File: src/rtl/io_port_if.sv
// Bus/device-side signal bundle for io_port_unit: input FIFO, output register, error flags.
// The unit takes the slave modport; the driving side (bus/control/device model) takes master.
interface io_port_if #(
    parameter int WIDTH = 32
);
    logic [WIDTH-1:0] in_data;
    logic             in_valid;
    logic             in_ready;
    logic             in_pop;
    logic [WIDTH-1:0] inport_q;
    logic             in_avail;
    logic             OutPortin;
    logic [WIDTH-1:0] bus_data;
    logic [WIDTH-1:0] out_data;
    logic             out_valid;
    logic             out_ack;
    logic             err_clr;
    logic             in_underflow;
    logic             out_overrun;

    modport slave (
        input  in_data, in_valid, in_pop, OutPortin, bus_data, out_ack, err_clr,
        output in_ready, inport_q, in_avail, out_data, out_valid, in_underflow, out_overrun
    );

    modport master (
        output in_data, in_valid, in_pop, OutPortin, bus_data, out_ack, err_clr,
        input  in_ready, inport_q, in_avail, out_data, out_valid, in_underflow, out_overrun
    );
endinterface

File: src/rtl/io_port_unit.sv
// I/O edge stage: device input FIFO read by the in instruction, output register with valid/ack.
// Optional IO_PORT_LOOPBACK_EN adds a `loopback` port that routes OutPortin writes into the FIFO.
module io_port_unit #(
    parameter int WIDTH    = 32,
    parameter int IN_DEPTH = 4,
    parameter int ADDR_W   = 2
) (
    input  logic       clock,
    input  logic       clear,
`ifdef IO_PORT_LOOPBACK_EN
    input  logic       loopback,
`endif
    io_port_if.slave   io
);
    typedef enum logic {IDLE, HOLD} out_state_t;

    localparam logic [ADDR_W:0] FULL_COUNT = (ADDR_W+1)'(IN_DEPTH);

    logic [WIDTH-1:0]  mem [IN_DEPTH];
    logic [ADDR_W-1:0] wr_ptr, rd_ptr;
    logic [ADDR_W:0]   count;
    logic              full, empty, lb;
    logic              push, pop;
    logic [WIDTH-1:0]  push_data;
    out_state_t        state, next_state;
    logic              load_out, set_overrun;

`ifdef IO_PORT_LOOPBACK_EN
    assign lb = loopback;
`else
    assign lb = 1'b0;
`endif

    assign full  = (count == FULL_COUNT);
    assign empty = (count == '0);

    assign io.in_ready = !full && !lb;
    assign io.in_avail = !empty;
    assign io.inport_q = empty ? '0 : mem[rd_ptr];

    // Loopback writes take the FIFO push slot; the device side is blocked meanwhile.
    assign push      = lb ? (io.OutPortin && !full) : (io.in_valid && io.in_ready);
    assign push_data = lb ? io.bus_data : io.in_data;
    assign pop       = io.in_pop && !empty;

    // NOTE: storage has no reset; only pointers/count define validity, and an empty FIFO reads 0.
    always_ff @(posedge clock) begin
        if (push) mem[wr_ptr] <= push_data;
    end

    // NOTE: sequential state uses non-blocking assignments so every flop samples pre-edge values.
    always_ff @(posedge clock or negedge clear) begin
        if (!clear) begin
            wr_ptr <= '0;
            rd_ptr <= '0;
            count  <= '0;
        end else begin
            if (push) wr_ptr <= wr_ptr + ADDR_W'(1);
            if (pop)  rd_ptr <= rd_ptr + ADDR_W'(1);
            case ({push, pop})
                2'b10:   count <= count + (ADDR_W+1)'(1);
                2'b01:   count <= count - (ADDR_W+1)'(1);
                default: count <= count;
            endcase
        end
    end

    always_ff @(posedge clock or negedge clear) begin
        if (!clear) begin
            state       <= IDLE;
            io.out_data <= '0;
        end else begin
            state <= next_state;
            if (load_out) io.out_data <= io.bus_data;
        end
    end

    // NOTE: every combinational output gets a default first so no path infers a latch.
    always_comb begin
        next_state   = state;
        load_out     = 1'b0;
        set_overrun  = 1'b0;
        io.out_valid = 1'b0;
        if (lb) begin
            next_state = IDLE;
            load_out   = io.OutPortin;
        end else begin
            case (state)
                IDLE: begin
                    if (io.OutPortin) begin
                        load_out   = 1'b1;
                        next_state = HOLD;
                    end
                end
                HOLD: begin
                    io.out_valid = 1'b1;
                    if (io.OutPortin) begin
                        load_out    = 1'b1;
                        set_overrun = !io.out_ack;
                    end else if (io.out_ack) begin
                        next_state = IDLE;
                    end
                end
                default: next_state = IDLE;
            endcase
        end
    end

    // Clear has priority over a set arriving on the same edge.
    always_ff @(posedge clock or negedge clear) begin
        if (!clear) begin
            io.in_underflow <= 1'b0;
            io.out_overrun  <= 1'b0;
        end else if (io.err_clr) begin
            io.in_underflow <= 1'b0;
            io.out_overrun  <= 1'b0;
        end else begin
            if (io.in_pop && empty) io.in_underflow <= 1'b1;
            if (set_overrun)        io.out_overrun  <= 1'b1;
        end
    end
endmodule
File: src/flat_wrapper.sv
// flat-port wrapper written by rule: the top's interface ports become plain ports
module io_port_unit_flat 
#(
    parameter int WIDTH    = 32,
    parameter int IN_DEPTH = 4,
    parameter int ADDR_W   = 2
)
  (clock, clear, io_in_data, io_in_valid, io_in_pop, io_OutPortin, io_bus_data, io_out_ack, io_err_clr, io_in_ready, io_inport_q, io_in_avail, io_out_data, io_out_valid, io_in_underflow, io_out_overrun);
  io_port_if #(.WIDTH(WIDTH)) io_i ();
  input  logic clock;
  input  logic clear;
  input wire logic [$bits(io_i.in_data)-1:0] io_in_data;
  input wire logic [$bits(io_i.in_valid)-1:0] io_in_valid;
  input wire logic [$bits(io_i.in_pop)-1:0] io_in_pop;
  input wire logic [$bits(io_i.OutPortin)-1:0] io_OutPortin;
  input wire logic [$bits(io_i.bus_data)-1:0] io_bus_data;
  input wire logic [$bits(io_i.out_ack)-1:0] io_out_ack;
  input wire logic [$bits(io_i.err_clr)-1:0] io_err_clr;
  output wire logic [$bits(io_i.in_ready)-1:0] io_in_ready;
  output wire logic [$bits(io_i.inport_q)-1:0] io_inport_q;
  output wire logic [$bits(io_i.in_avail)-1:0] io_in_avail;
  output wire logic [$bits(io_i.out_data)-1:0] io_out_data;
  output wire logic [$bits(io_i.out_valid)-1:0] io_out_valid;
  output wire logic [$bits(io_i.in_underflow)-1:0] io_in_underflow;
  output wire logic [$bits(io_i.out_overrun)-1:0] io_out_overrun;
  assign io_i.in_data = io_in_data;
  assign io_i.in_valid = io_in_valid;
  assign io_i.in_pop = io_in_pop;
  assign io_i.OutPortin = io_OutPortin;
  assign io_i.bus_data = io_bus_data;
  assign io_i.out_ack = io_out_ack;
  assign io_i.err_clr = io_err_clr;
  assign io_in_ready = io_i.in_ready;
  assign io_inport_q = io_i.inport_q;
  assign io_in_avail = io_i.in_avail;
  assign io_out_data = io_i.out_data;
  assign io_out_valid = io_i.out_valid;
  assign io_in_underflow = io_i.in_underflow;
  assign io_out_overrun = io_i.out_overrun;
  io_port_unit #(.WIDTH(WIDTH), .IN_DEPTH(IN_DEPTH), .ADDR_W(ADDR_W)) u_core (.clock(clock), .clear(clear), .io(io_i));
endmodule
File: config.mk
export PLATFORM = ihp-sg13g2
export DESIGN_NAME = io_port_unit_flat
export DESIGN_NICKNAME = d
export VERILOG_FILES = /design/src/rtl/io_port_if.sv /design/src/rtl/io_port_unit.sv /design/src/flat_wrapper.sv
export SDC_FILE = /design/constraint.sdc
export NUM_CORES = 1
export LEC_CHECK = 0
export BUFFER_PORTS_ARGS = -buffer_cell sg13g2_buf_2
export CELL_PAD_IN_SITES_DETAIL_PLACEMENT = 1
export CELL_PAD_IN_SITES_GLOBAL_PLACEMENT = 1
export CORE_AREA = 22 22 187 190
export DETAILED_ROUTE_END_ITERATION = 10
export DIE_AREA = 0 0 209 212
export PLACE_DENSITY = 0.93
export SETUP_SLACK_MARGIN = 0.3
export SLEW_MARGIN = 20
export SYNTH_ARGS = -nofsm -noshare
export SYNTH_HDL_FRONTEND = slang
export SYNTH_SLANG_ARGS = --single-unit
export TNS_END_PERCENT = 20
File: constraint.sdc
create_clock -name clock -period 2.26 [get_ports clock]
set_clock_uncertainty 0.05 [all_clocks]
set_input_delay 0.226 -clock clock [delete_from_list [all_inputs] [get_ports clock]]
set_output_delay 0.226 -clock clock [all_outputs]
set_load 0.005 [all_outputs]
==> metrics.txt, run 1 <==
HP Start io_in_data[17]; max_slew headroom 83.8%; worst skew pair latency 370 ps; final WL 31.9 mm; Synth Instances 477; Hold Slack 23.1 ps; failing checks max-fanout violations; r2r setup slk 690 ps; n_taps 0; reg2reg end u_core.mem[0][26]; die footprint 44,300 um2; GRT Overall Usage 9.56%; worst-case clock buffer depth 3; vias in the first global route 5,652; endpoints failing hold 0; Tightest Hold Check Type input port to flip-flop; Crit Path Category flip-flop to output port; Fin Setup TNS 0 ps; count of different cell masters after synthesis 30; mapped cell area 13,900 um2; die width 209 um; Root Buffer buf_8; Final period util 81.1%; initial antenna violation count 0; Min Clock Period, post-route 1830 ps; peak supply drop 7.60 mV; most frequent CP cell buf_4; most frequent cell after synthesis dfrbpq_1; CP cell instances buf_4 -> buf_4 -> mux4_1 -> nor2b_1 -> buf_2; crit start category flip-flop; Critical Path Max Stage Delay 310 ps; # DRC 0; H-tree lvl count 5; Starting DRT DRC Count 254; reg2reg path depth 6; # rows 44; register area share after synthesis 59.8%; GPL Wtd Cong 0.592; TritonRoute pass-1 iters 4; CP required 1980 ps; CTS Buf Count 49; Tightest Pin Transition 406 ps; total number of vias 5,063; Yosys warning total 1; final instance area 17,900 um2; layout cell share with drive strength beyond 1 24.1%; CTS tree built; core area 27,400 um2; endpoint of the worst hold path u_core.mem[3][17]; Synth Register Bits 170; global route overflow 0; clock-pin transition on the worst setup and hold timing paths 30 ps; status finished with violations; routed length per instance 37.8 um; Crit-path slowest cell dfrbpq_1; max-fanout violation count 1; max-slew violations 0; area of the multi-input gates 4850 um2; Ant. Diodes 0; power density over cell area 721 nW/um2; worst r2r src u_core.count[1]; RSZ-0062 raised after global routing true; Min-Delay Path Depth 2; Critical Path Sink Type output port; # fillers 1,473; Layout Utilization 65.3%; CP max FO 8; die height 212 um; first-pass GRT wire length 46.8 mm; ANT nets after route 0; Most used DFF post-synth dfrbpq_1; # setup viols final 0; max-cap check violation count 0; crit path buf inv count 3; Synth area leaders dfrbpq_1, mux2_1, mux4_1; dpl hpwl 20.5 mm; clock sinks 170; Area after DPL 15,700 um2; Initial Util 50.9%; Leakage 666 nW; register area 8330 um2; top-area cell type share of the netlist area 59.8%; syn_area_per_cell 29.2 um2; commonest cells in the netlist dfrbpq_1, mux2_1, nor2b_1, mux4_1, buf_8; largest net degree at the start of global routing 17; crit path DAT 1560 ps; post-CTS setup buffer count 0; final net count 907; buffers added on ports 139; vias per cell 6.00; area growth from synthesis to layout 28.3%; largest area contributor in the synthesized netlist dfrbpq_1; Ports 140; CP delay by family, top buffers and inverters; f_max 546 MHz
-- cells in the final DEF, fill, tap and decap left out, drive strengths merged --
cell and n:
mux2 161, mux4 32, tiehi 128, or2 1, xnor2 3, dfrbpq 170, nand3 3, nand3b 2
nor2b 35, xor2 1, and4 2, nor3 2, a21oi 6, nand2b 4, inv 12, and2 1
buf 230, nand2 6, nor2 5, dlygate4sd3 37, o21ai 3
-- worst max path at each step --
| stage | from | end | slack, ps | cells after the start |
|---|---|---|---|---|
| floorplan | u_core.rd_ptr[0] | io_inport_q[0] | 1220 | 4 |
| global placement | io_in_valid | u_core.mem[0][5] | 710 | 6 |
| detailed placement | io_in_valid | u_core.mem[0][25] | 670 | 6 |
| CTS | u_core.rd_ptr[0] | io_inport_q[3] | 330 | 5 |
| global route | u_core.count[2] | io_inport_q[26] | 290 | 5 |
| finish | u_core.rd_ptr[0] | io_inport_q[3] | 430 | 5 |
-- power breakdown --
| group | switching, W | internal [W] |
|---|---|---|
| registers | 0.000537 | 0.00579 |
| clock network | 0.00102 | 0.00211 |
| logic | 0.00127 | 0.00216 |
-- stage by stage --
stage,total power [W],setup WS (ps),cells
after floorplan,0.00874,1220,604
after global placement,0.00952,709,748
after detailed placement,0.00969,668,748
after CTS,0.0129,328,837
after global routing,0.0134,286,844
final,0.0129,428,844
-- timing repair --
action / 4_1_cts / 5_1_grt
hold endpoints to repair: 31 / 10
hold buffers: 30 / 7
setup endpoints to repair: 0 / 10
resized for setup: 0 / 2
-- layer usage --
layer | global-route usage, % | routed length, um | vias to the layer above
Metal3 | 14.0 | 13000 | 68
Metal1 | - | - | 2494
Metal5 | 0 | 10 | -
Metal4 | 0 | 261 | 2
Metal2 | 25.6 | 18600 | 2499
-- layout make-up --
type                            count  area share [%]
Clock inverter                     10           0.305
Clock buffer                       49            8.41
Timing Repair Buffer              218            12.3
Tie cell                          128            5.20
Inverter                            2          0.0609
Multi-Input combinational cell    267            27.2
Sequential cell                   170            46.6
-- worst register-to-register path: cells and delay by family (launching register included) --
| kind | cells | stage delay, ps |
|---|---|---|
| simple gates | 3 | 510 |
| buf+inv | 2 | 460 |
| flops | 1 | 260 |
| mux | 1 | 170 |
-- flip-flops by register name (all words and copies together), names as in the netlist --
register,count
u_core.rd_ptr,2
u_core.wr_ptr,2
u_core.io.in_underflow,1
u_core.state,1
u_core.io.out_overrun,1
u_core.mem,128
u_core.io.out_data,32
u_core.count,3
-- kinds of logic after synthesis --
group | share of synthesized area, %
compound gates | 0.625
xor+xnor | 0.417
buf+inv | 5.30
flops | 59.8
mux | 29.8
other cells | 0.0521
simple gates | 4.05
Note: power is estimated with default switching activity, not from simulation.
==> inputs of run 2 (changes only) <==
Settings changed: ABC_AREA set to 1, CORE_AREA 22 22 187 190 to 22 22 212 215, DIE_AREA 0 0 209 212 to 0 0 234 237, PLACE_DENSITY 0.93 to 0.83.
Clock period 2.26 ns to 1.6 ns, I/O delays scaled along.
==> run 2 against run 1 <==
  * The run still ends with max-fanout violations unresolved
  * Sequential power rose by 36%
  * Clock power rose by 42%
  * Via count rose by 37%
  * Synthesized cell count rose by 73%
  * Design area rose by 12%
  * Die area rose by 25%
  * Global-route usage fell by 1.2 points
  * Flip-flop and latch count did not move
  * Critical path depth rose by 2
  * Highest routed layer is now Metal4
==> metrics.txt, run 2 <==
GRT Overall Usage 8.40%; area share of xor/xnor cells in the synthesized design 0.496%; ANT nets after route 0; # setup viols final 0; dominant combinational cell family by area after synthesis compound AO/OA/AOI/OAI gates; mapped cell area 14,600 um2; die footprint 55,500 um2; Yosys warning total 1; Leakage 1020 nW; crit start category flip-flop; setup slack after layout 156 ps; CP Capture Point io_inport_q[28]; Synth Register Bits 170; largest area contributor in the synthesized netlist dfrbpq_1; Simple-Gate Fraction of Synth Area 14.3%; routed length per instance 28.0 um; Min Clock Period, post-route 1440 ps; n_taps 0; Ant. Diodes 0; Root Buffer buf_8; endpoints failing hold 0; core area 35,800 um2; Crit Path Category flip-flop to output port; Placement Setup Slack 267 ps; Comb pwr share 30.1%; CTS tree built; total internal power 0.0137 W; Starting DRT DRC Count 305; Synth Instances 823; Tightest Hold Check Type input port to flip-flop; max-slew violations 0; RSZ-0062 raised after global routing true; status finished with violations; worst-case clock buffer depth 3; max-cap check violation count 0; peak supply drop 16.0 mV; GPL Wtd Cong 0.565; clock-pin transition on the worst setup and hold timing paths 30 ps; r2r setup slk 290 ps; Fin Setup TNS 0 ps; final WL 35.3 mm; multiplexer share of the synthesized area 3.97%; vias per cell 5.47; f_max 693 MHz; Synth area leaders dfrbpq_1, o21ai_1, nand2_1; count of different cell masters after synthesis 24; clock sinks 170; max_slew headroom 89.4%; Top reg by flops u_core.mem; reg2reg end u_core.mem[2][23]; area growth from synthesis to layout 36.7%; sequential share of power 46.1%; crit path DAT 1230 ps; initial antenna violation count 0; CTS Buf Count 49; complex-gate fraction of the synthesized area 14.4%; vias in the first global route 7,505; CP required 1390 ps; layout cell share with drive strength beyond 1 22.8%; Most used DFF post-synth dfrbpq_1; Regs by FF count u_core.mem (128), u_core.io.out_data (32), u_core.count (3); worst skew pair latency 370 ps; Initial Util 40.8%; most common cell after layout, fill and taps aside dfrbpq_1; max reg flops 128; total number of vias 6,914; first-pass GRT wire length 53.4 mm; power density over cell area 933 nW/um2; most frequent cells in the layout dfrbpq_1, o21ai_1, buf_2, tiehi, nand2_1; most frequent cell after synthesis dfrbpq_1; Critical Path Sink Type output port; CP max FO 8; Worst Setup SP u_core.rd_ptr[0]; top-area cell type share of the netlist area 56.9%; commonest cells in the netlist dfrbpq_1, o21ai_1, nand2_1, inv_1, a21oi_1; Clk pwr share 23.8%; Ports 140; largest net degree at the start of global routing 17; Net Sw Power 0.00494 W; # DRC 0; die width 234 um; TritonRoute pass-1 iters 4; Tightest Pin Transition 265 ps; register area share after synthesis 56.9%; max-fanout violation count 1; syn_area_per_cell 17.8 um2; H-tree lvl count 5; buffers added on ports 139; Final period util 90.2%; switching share of power 26.5%; dpl hpwl 23.5 mm; die height 237 um; reg2reg path depth 6; # rows 50; global route overflow 0; worst r2r src u_core.count[0]; failing checks max-fanout violations; final net count 1,326
==> run 2: cell count changes in the layout (fill, tap and decap cells not counted), moves of 15 or more <==
cell / delta
buf_1: +24
a21oi_2: +26
mux4_1: -32
nand3_1: +34
nand2b_1: +60
inv_1: +69
mux2_1: -127
nand2_1: +118
a21oi_1: +37
o21ai_1: +158
dlygate4sd3_1: +35
nor2b_1: -33
buf_8: +15
nand2_2: +20
==> run 2: cell type report <==
cell class | count | area [um2]
Clock inverter | 10 | 54.4
Fill cell | 2328 | 15800
Timing Repair Buffer | 313 | 3760
Clock buffer | 49 | 1500
Multi-Input combinational cell | 520 | 5000
Sequential cell | 170 | 8340
Inverter | 73 | 415
Tie cell | 128 | 929
==> run 2: worst min-delay path by stage <==
stage,start,to,slack [ps],depth (start not counted)
finish,io_OutPortin,u_core.io.out_data[16],30,2
global route,io_OutPortin,u_core.io.out_data[16],20,2
CTS,io_OutPortin,u_core.io.out_data[16],4,2
detailed placement,u_core.mem[0][24],u_core.mem[0][24],230,2
global placement,u_core.io.in_underflow,u_core.io.in_underflow,220,2
floorplan,io_err_clr,u_core.io.out_overrun,160,1
==> run 2: routing by layer <==
layer / up-vias / GRT usage [%] / wire length, um
Metal1: 3589 / - / -
Metal2: 3208 / 21.9 / 20000
Metal3: 117 / 12.6 / 14300
Metal4: 0 / 0.265 / 1050
Metal5: - / 0 / 0
==> run 2: cell families after synthesis <==
logic type      count (synthesis)
compound gates                231
xor+xnor                        5
buf+inv                       132
flops                         170
mux                            32
other cells                     1
simple gates                  252
==> run 2: power by group through the flow <==
stage | Sequential [W] | Clock, W | Combinational (W)
2_1_floorplan | 0.00840 | 0 | 0.00326
3_3_place_gp | 0.00855 | 0 | 0.00434
3_5_place_dp | 0.00860 | 0 | 0.00451
4_1_cts | 0.00859 | 0.00446 | 0.00515
5_1_grt | 0.00872 | 0.00467 | 0.00627
6_report | 0.00860 | 0.00443 | 0.00562
==> run 2: per-stage QoR <==
stage               cell area (um2)  power (W)  instances  util [%]  hold slack [ps]
CTS                           19600     0.0182       1256      54.7             3.57
detailed placement            16500     0.0131       1121      45.9              230
floorplan                     15600     0.0117        950         -              163
global placement              16500     0.0129       1121      45.9              223
global route                  20000     0.0197       1263      55.8             17.7
finish                        20000     0.0187       1263      55.8             34.9
==> run 2: what timing repair did <==
item	4_1_cts	5_1_grt
hold endpoints to repair	161	0
hold buffers	72	0
setup buffers	4	7
pin swaps	7	29
resized for setup	69	49
setup endpoints to repair	47	148
==> run 2: worst max-delay path: stages, from the launching register on <==
cell and delay (ps):
dfrbpq_2 240, inv_8 60, buf_16 90, buf_16 70, nand2b_1 40, nand3_1 140, a21oi_2 110, buf_2 100
==> inputs of run 3 (changes only) <==
--- a/config.mk
+++ b/config.mk
@@ -11,5 +11,6 @@
 export CELL_PAD_IN_SITES_GLOBAL_PLACEMENT = 1
-export CORE_AREA = 22 22 212 215
+export CORE_AREA = 18 18 208 211
+export CTS_CLUSTER_SIZE = 5
 export DETAILED_ROUTE_END_ITERATION = 10
-export DIE_AREA = 0 0 234 237
+export DIE_AREA = 0 0 226 229
 export PLACE_DENSITY = 0.83
==> constraint.sdc (replaced) <==
create_clock -name clock -period 1.6 [get_ports clock]
set_clock_uncertainty 0.05 [all_clocks]
set_input_delay 0.32 -clock clock [delete_from_list [all_inputs] [get_ports clock]]
set_output_delay 0.32 -clock clock [all_outputs]
set_load 0.005 [all_outputs]
==> run 3 against run 2 <==
  * The flow still finishes with violations (max-fanout violations)
  * Sequential power hardly changed
  * Register-to-register slack worse by 60 ps
  * Setup slack worse by 130 ps
  * Combinational power is 11% higher
  * Count of clock-buffer cells in the layout stayed put
  * Clock power hardly changed
  * Total power is 3.0% higher
  * Non-clock buffer count is 56 lower
  * Global-route usage is 0.51 points lower
  * Worst hold slack better by 41 ps
  * Critical path type unchanged
  * Highest routed layer unchanged
==> metrics.txt, run 3 (synthesized netlist as in run 2, its figures left out) <==
final WL 32.1 mm; die width 226 um; n_taps 0; max-cap check violation count 0; RSZ-0062 raised after global routing true; worst-case clock buffer depth 3; reg2reg end u_core.mem[3][19]; Min Clock Period, post-route 1570 ps; failing checks max-fanout violations; crit start category flip-flop; initial antenna violation count 0; Crit-path slowest cell dfrbpq_2; power density over cell area 978 nW/um2; dpl hpwl 22.8 mm; total internal power 0.0142 W; Fin Setup TNS 0 ps; worst skew pair latency 370 ps; max_slew headroom 89.2%; Leakage 1050 nW; clock sinks 170; worst r2r src u_core.count[0]; max-slew violations 0; die footprint 51,800 um2; Root Buffer buf_8; CP delay by family, top buffers and inverters; Critical Path Sink Type output port; GPL Wtd Cong 0.581; Clk pwr share 23.0%; Finished Layout Cells 1,207; crit path buf inv count 4; Top reg by flops u_core.mem; TritonRoute pass-1 iters 4; Hold Slack 75.6 ps; peak supply drop 20.6 mV; Worst Setup SP u_core.rd_ptr[0]; f_max 637 MHz; Regs by FF count u_core.mem (128), u_core.io.out_data (32), u_core.count (3); H-tree lvl count 5; Worst path depth 6; Ports 140; CP cell instances inv_8 -> buf_1 -> buf_8 -> o21ai_1 -> a21oi_1 -> buf_2; ANT nets after route 0; routed length per instance 26.6 um; sequential share of power 44.6%; CP required 1230 ps; largest net degree at the start of global routing 17; status finished with violations; clock-pin transition on the worst setup and hold timing paths 20 ps; CTS tree built; first-pass GRT wire length 47.5 mm; Net Sw Power 0.00505 W; reg2reg path depth 8; buffers added on ports 139; max-fanout violation count 1; Metal3 wire len 13.4 mm; Tightest Pin Transition 270 ps; # setup viols final 0; area growth from synthesis to layout 34.3%; die height 229 um; Metal2 WL 18.3 mm; global route overflow 0; Tightest Hold Check Type input port to asynchronous set/reset pin; crit path DAT 1200 ps; GRT Overall Usage 7.89%; core area 35,800 um2; Critical Path Max Stage Delay 230 ps; Ant. Diodes 0; layout cell share with drive strength beyond 1 28.4%; CP max FO 7; Initial Util 40.8%; Final period util 98.1%; r2r setup slk 230 ps; switching share of power 26.3%; Crit Path Category flip-flop to output port; most common cell after layout, fill and taps aside dfrbpq_1; endpoints failing hold 0; vias per cell 5.38; most frequent cells in the layout dfrbpq_1, o21ai_1, buf_2, tiehi, nand2_1; CP Capture Point io_inport_q[20]; # DRC 0; total number of vias 6,494; DP Cell Count 1,132; top sig layer Metal4; final net count 1,270; # rows 50; Starting DRT DRC Count 347; max reg flops 128; vias in the first global route 7,096; Metal4 WL 378 um; Comb pwr share 32.4%; CTS Buf Count 49
==> run 3: changes by cell type in the layout (fill, tap and decap cells not counted), sizes merged <==
cell	before	now
buf	290	305
dlygate4sd3	72	1
==> run 3: worst register-to-register path, stage delays in order, from the launching register on <==
cell	delay, ps
dfrbpq_2	200
buf_8	80
nor2_2	60
a21oi_2	140
nand3_1	270
buf_8	180
buf_16	90
buf_16	70
o21ai_1	90
==> run 3: what timing repair did <==
item	CTS	global route
pin swaps	16	38
resized for setup	77	137
setup endpoints to repair	89	155
hold buffers	1	0
setup buffers	12	3
hold endpoints to repair	1	0
==> run 3: per-stage QoR <==
stage	utilization, %	total power (W)	worst slack, ps	area (um2)
floorplan	-	0.0117	536	15600
global placement	46.3	0.0130	188	16600
detailed placement	46.3	0.0132	142	16600
CTS	52.3	0.0183	17.3	18700
global route	54.9	0.0202	-63.1	19700
finish	54.9	0.0192	30.1	19700
==> run 3: power by group through the flow <==
stage | Clock, W | Combinational, W | Sequential (W)
6_report | 0.00442 | 0.00623 | 0.00858
5_1_grt | 0.00466 | 0.00686 | 0.00870
4_1_cts | 0.00446 | 0.00529 | 0.00856
3_5_place_dp | 0 | 0.00459 | 0.00860
3_3_place_gp | 0 | 0.00442 | 0.00854
2_1_floorplan | 0 | 0.00326 | 0.00840
==> run 3: worst min path at each step <==
stage	depth (start not counted)	from	slack, ps	to
global placement	2	u_core.io.in_underflow	220	u_core.io.in_underflow
floorplan	2	u_core.mem[0][10]	210	u_core.mem[0][10]
global route	1	clear	40	u_core.io.out_data[13]
finish	1	clear	80	u_core.io.out_data[13]
CTS	1	clear	50	u_core.io.out_data[13]
detailed placement	2	u_core.mem[1][3]	230	u_core.mem[1][3]
==> run 3: routing by layer <==
| layer | vias up | global-route usage, % |
|---|---|---|
| Metal3 | 58 | 12.2 |
| Metal5 | - | 0 |
| Metal2 | 2956 | 20.3 |
| Metal1 | 3480 | - |
| Metal4 | 0 | 0 |
==> run 3: final cells by class <==
class	count	area [um2]
clock buffers	49	1500
clock inverters	10	54.4
fillers	2303	16200
inverters	73	415
multi-input cells	520	5080
flip-flops and latches	170	8340
tie cells	128	929
repair buffers	257	3330
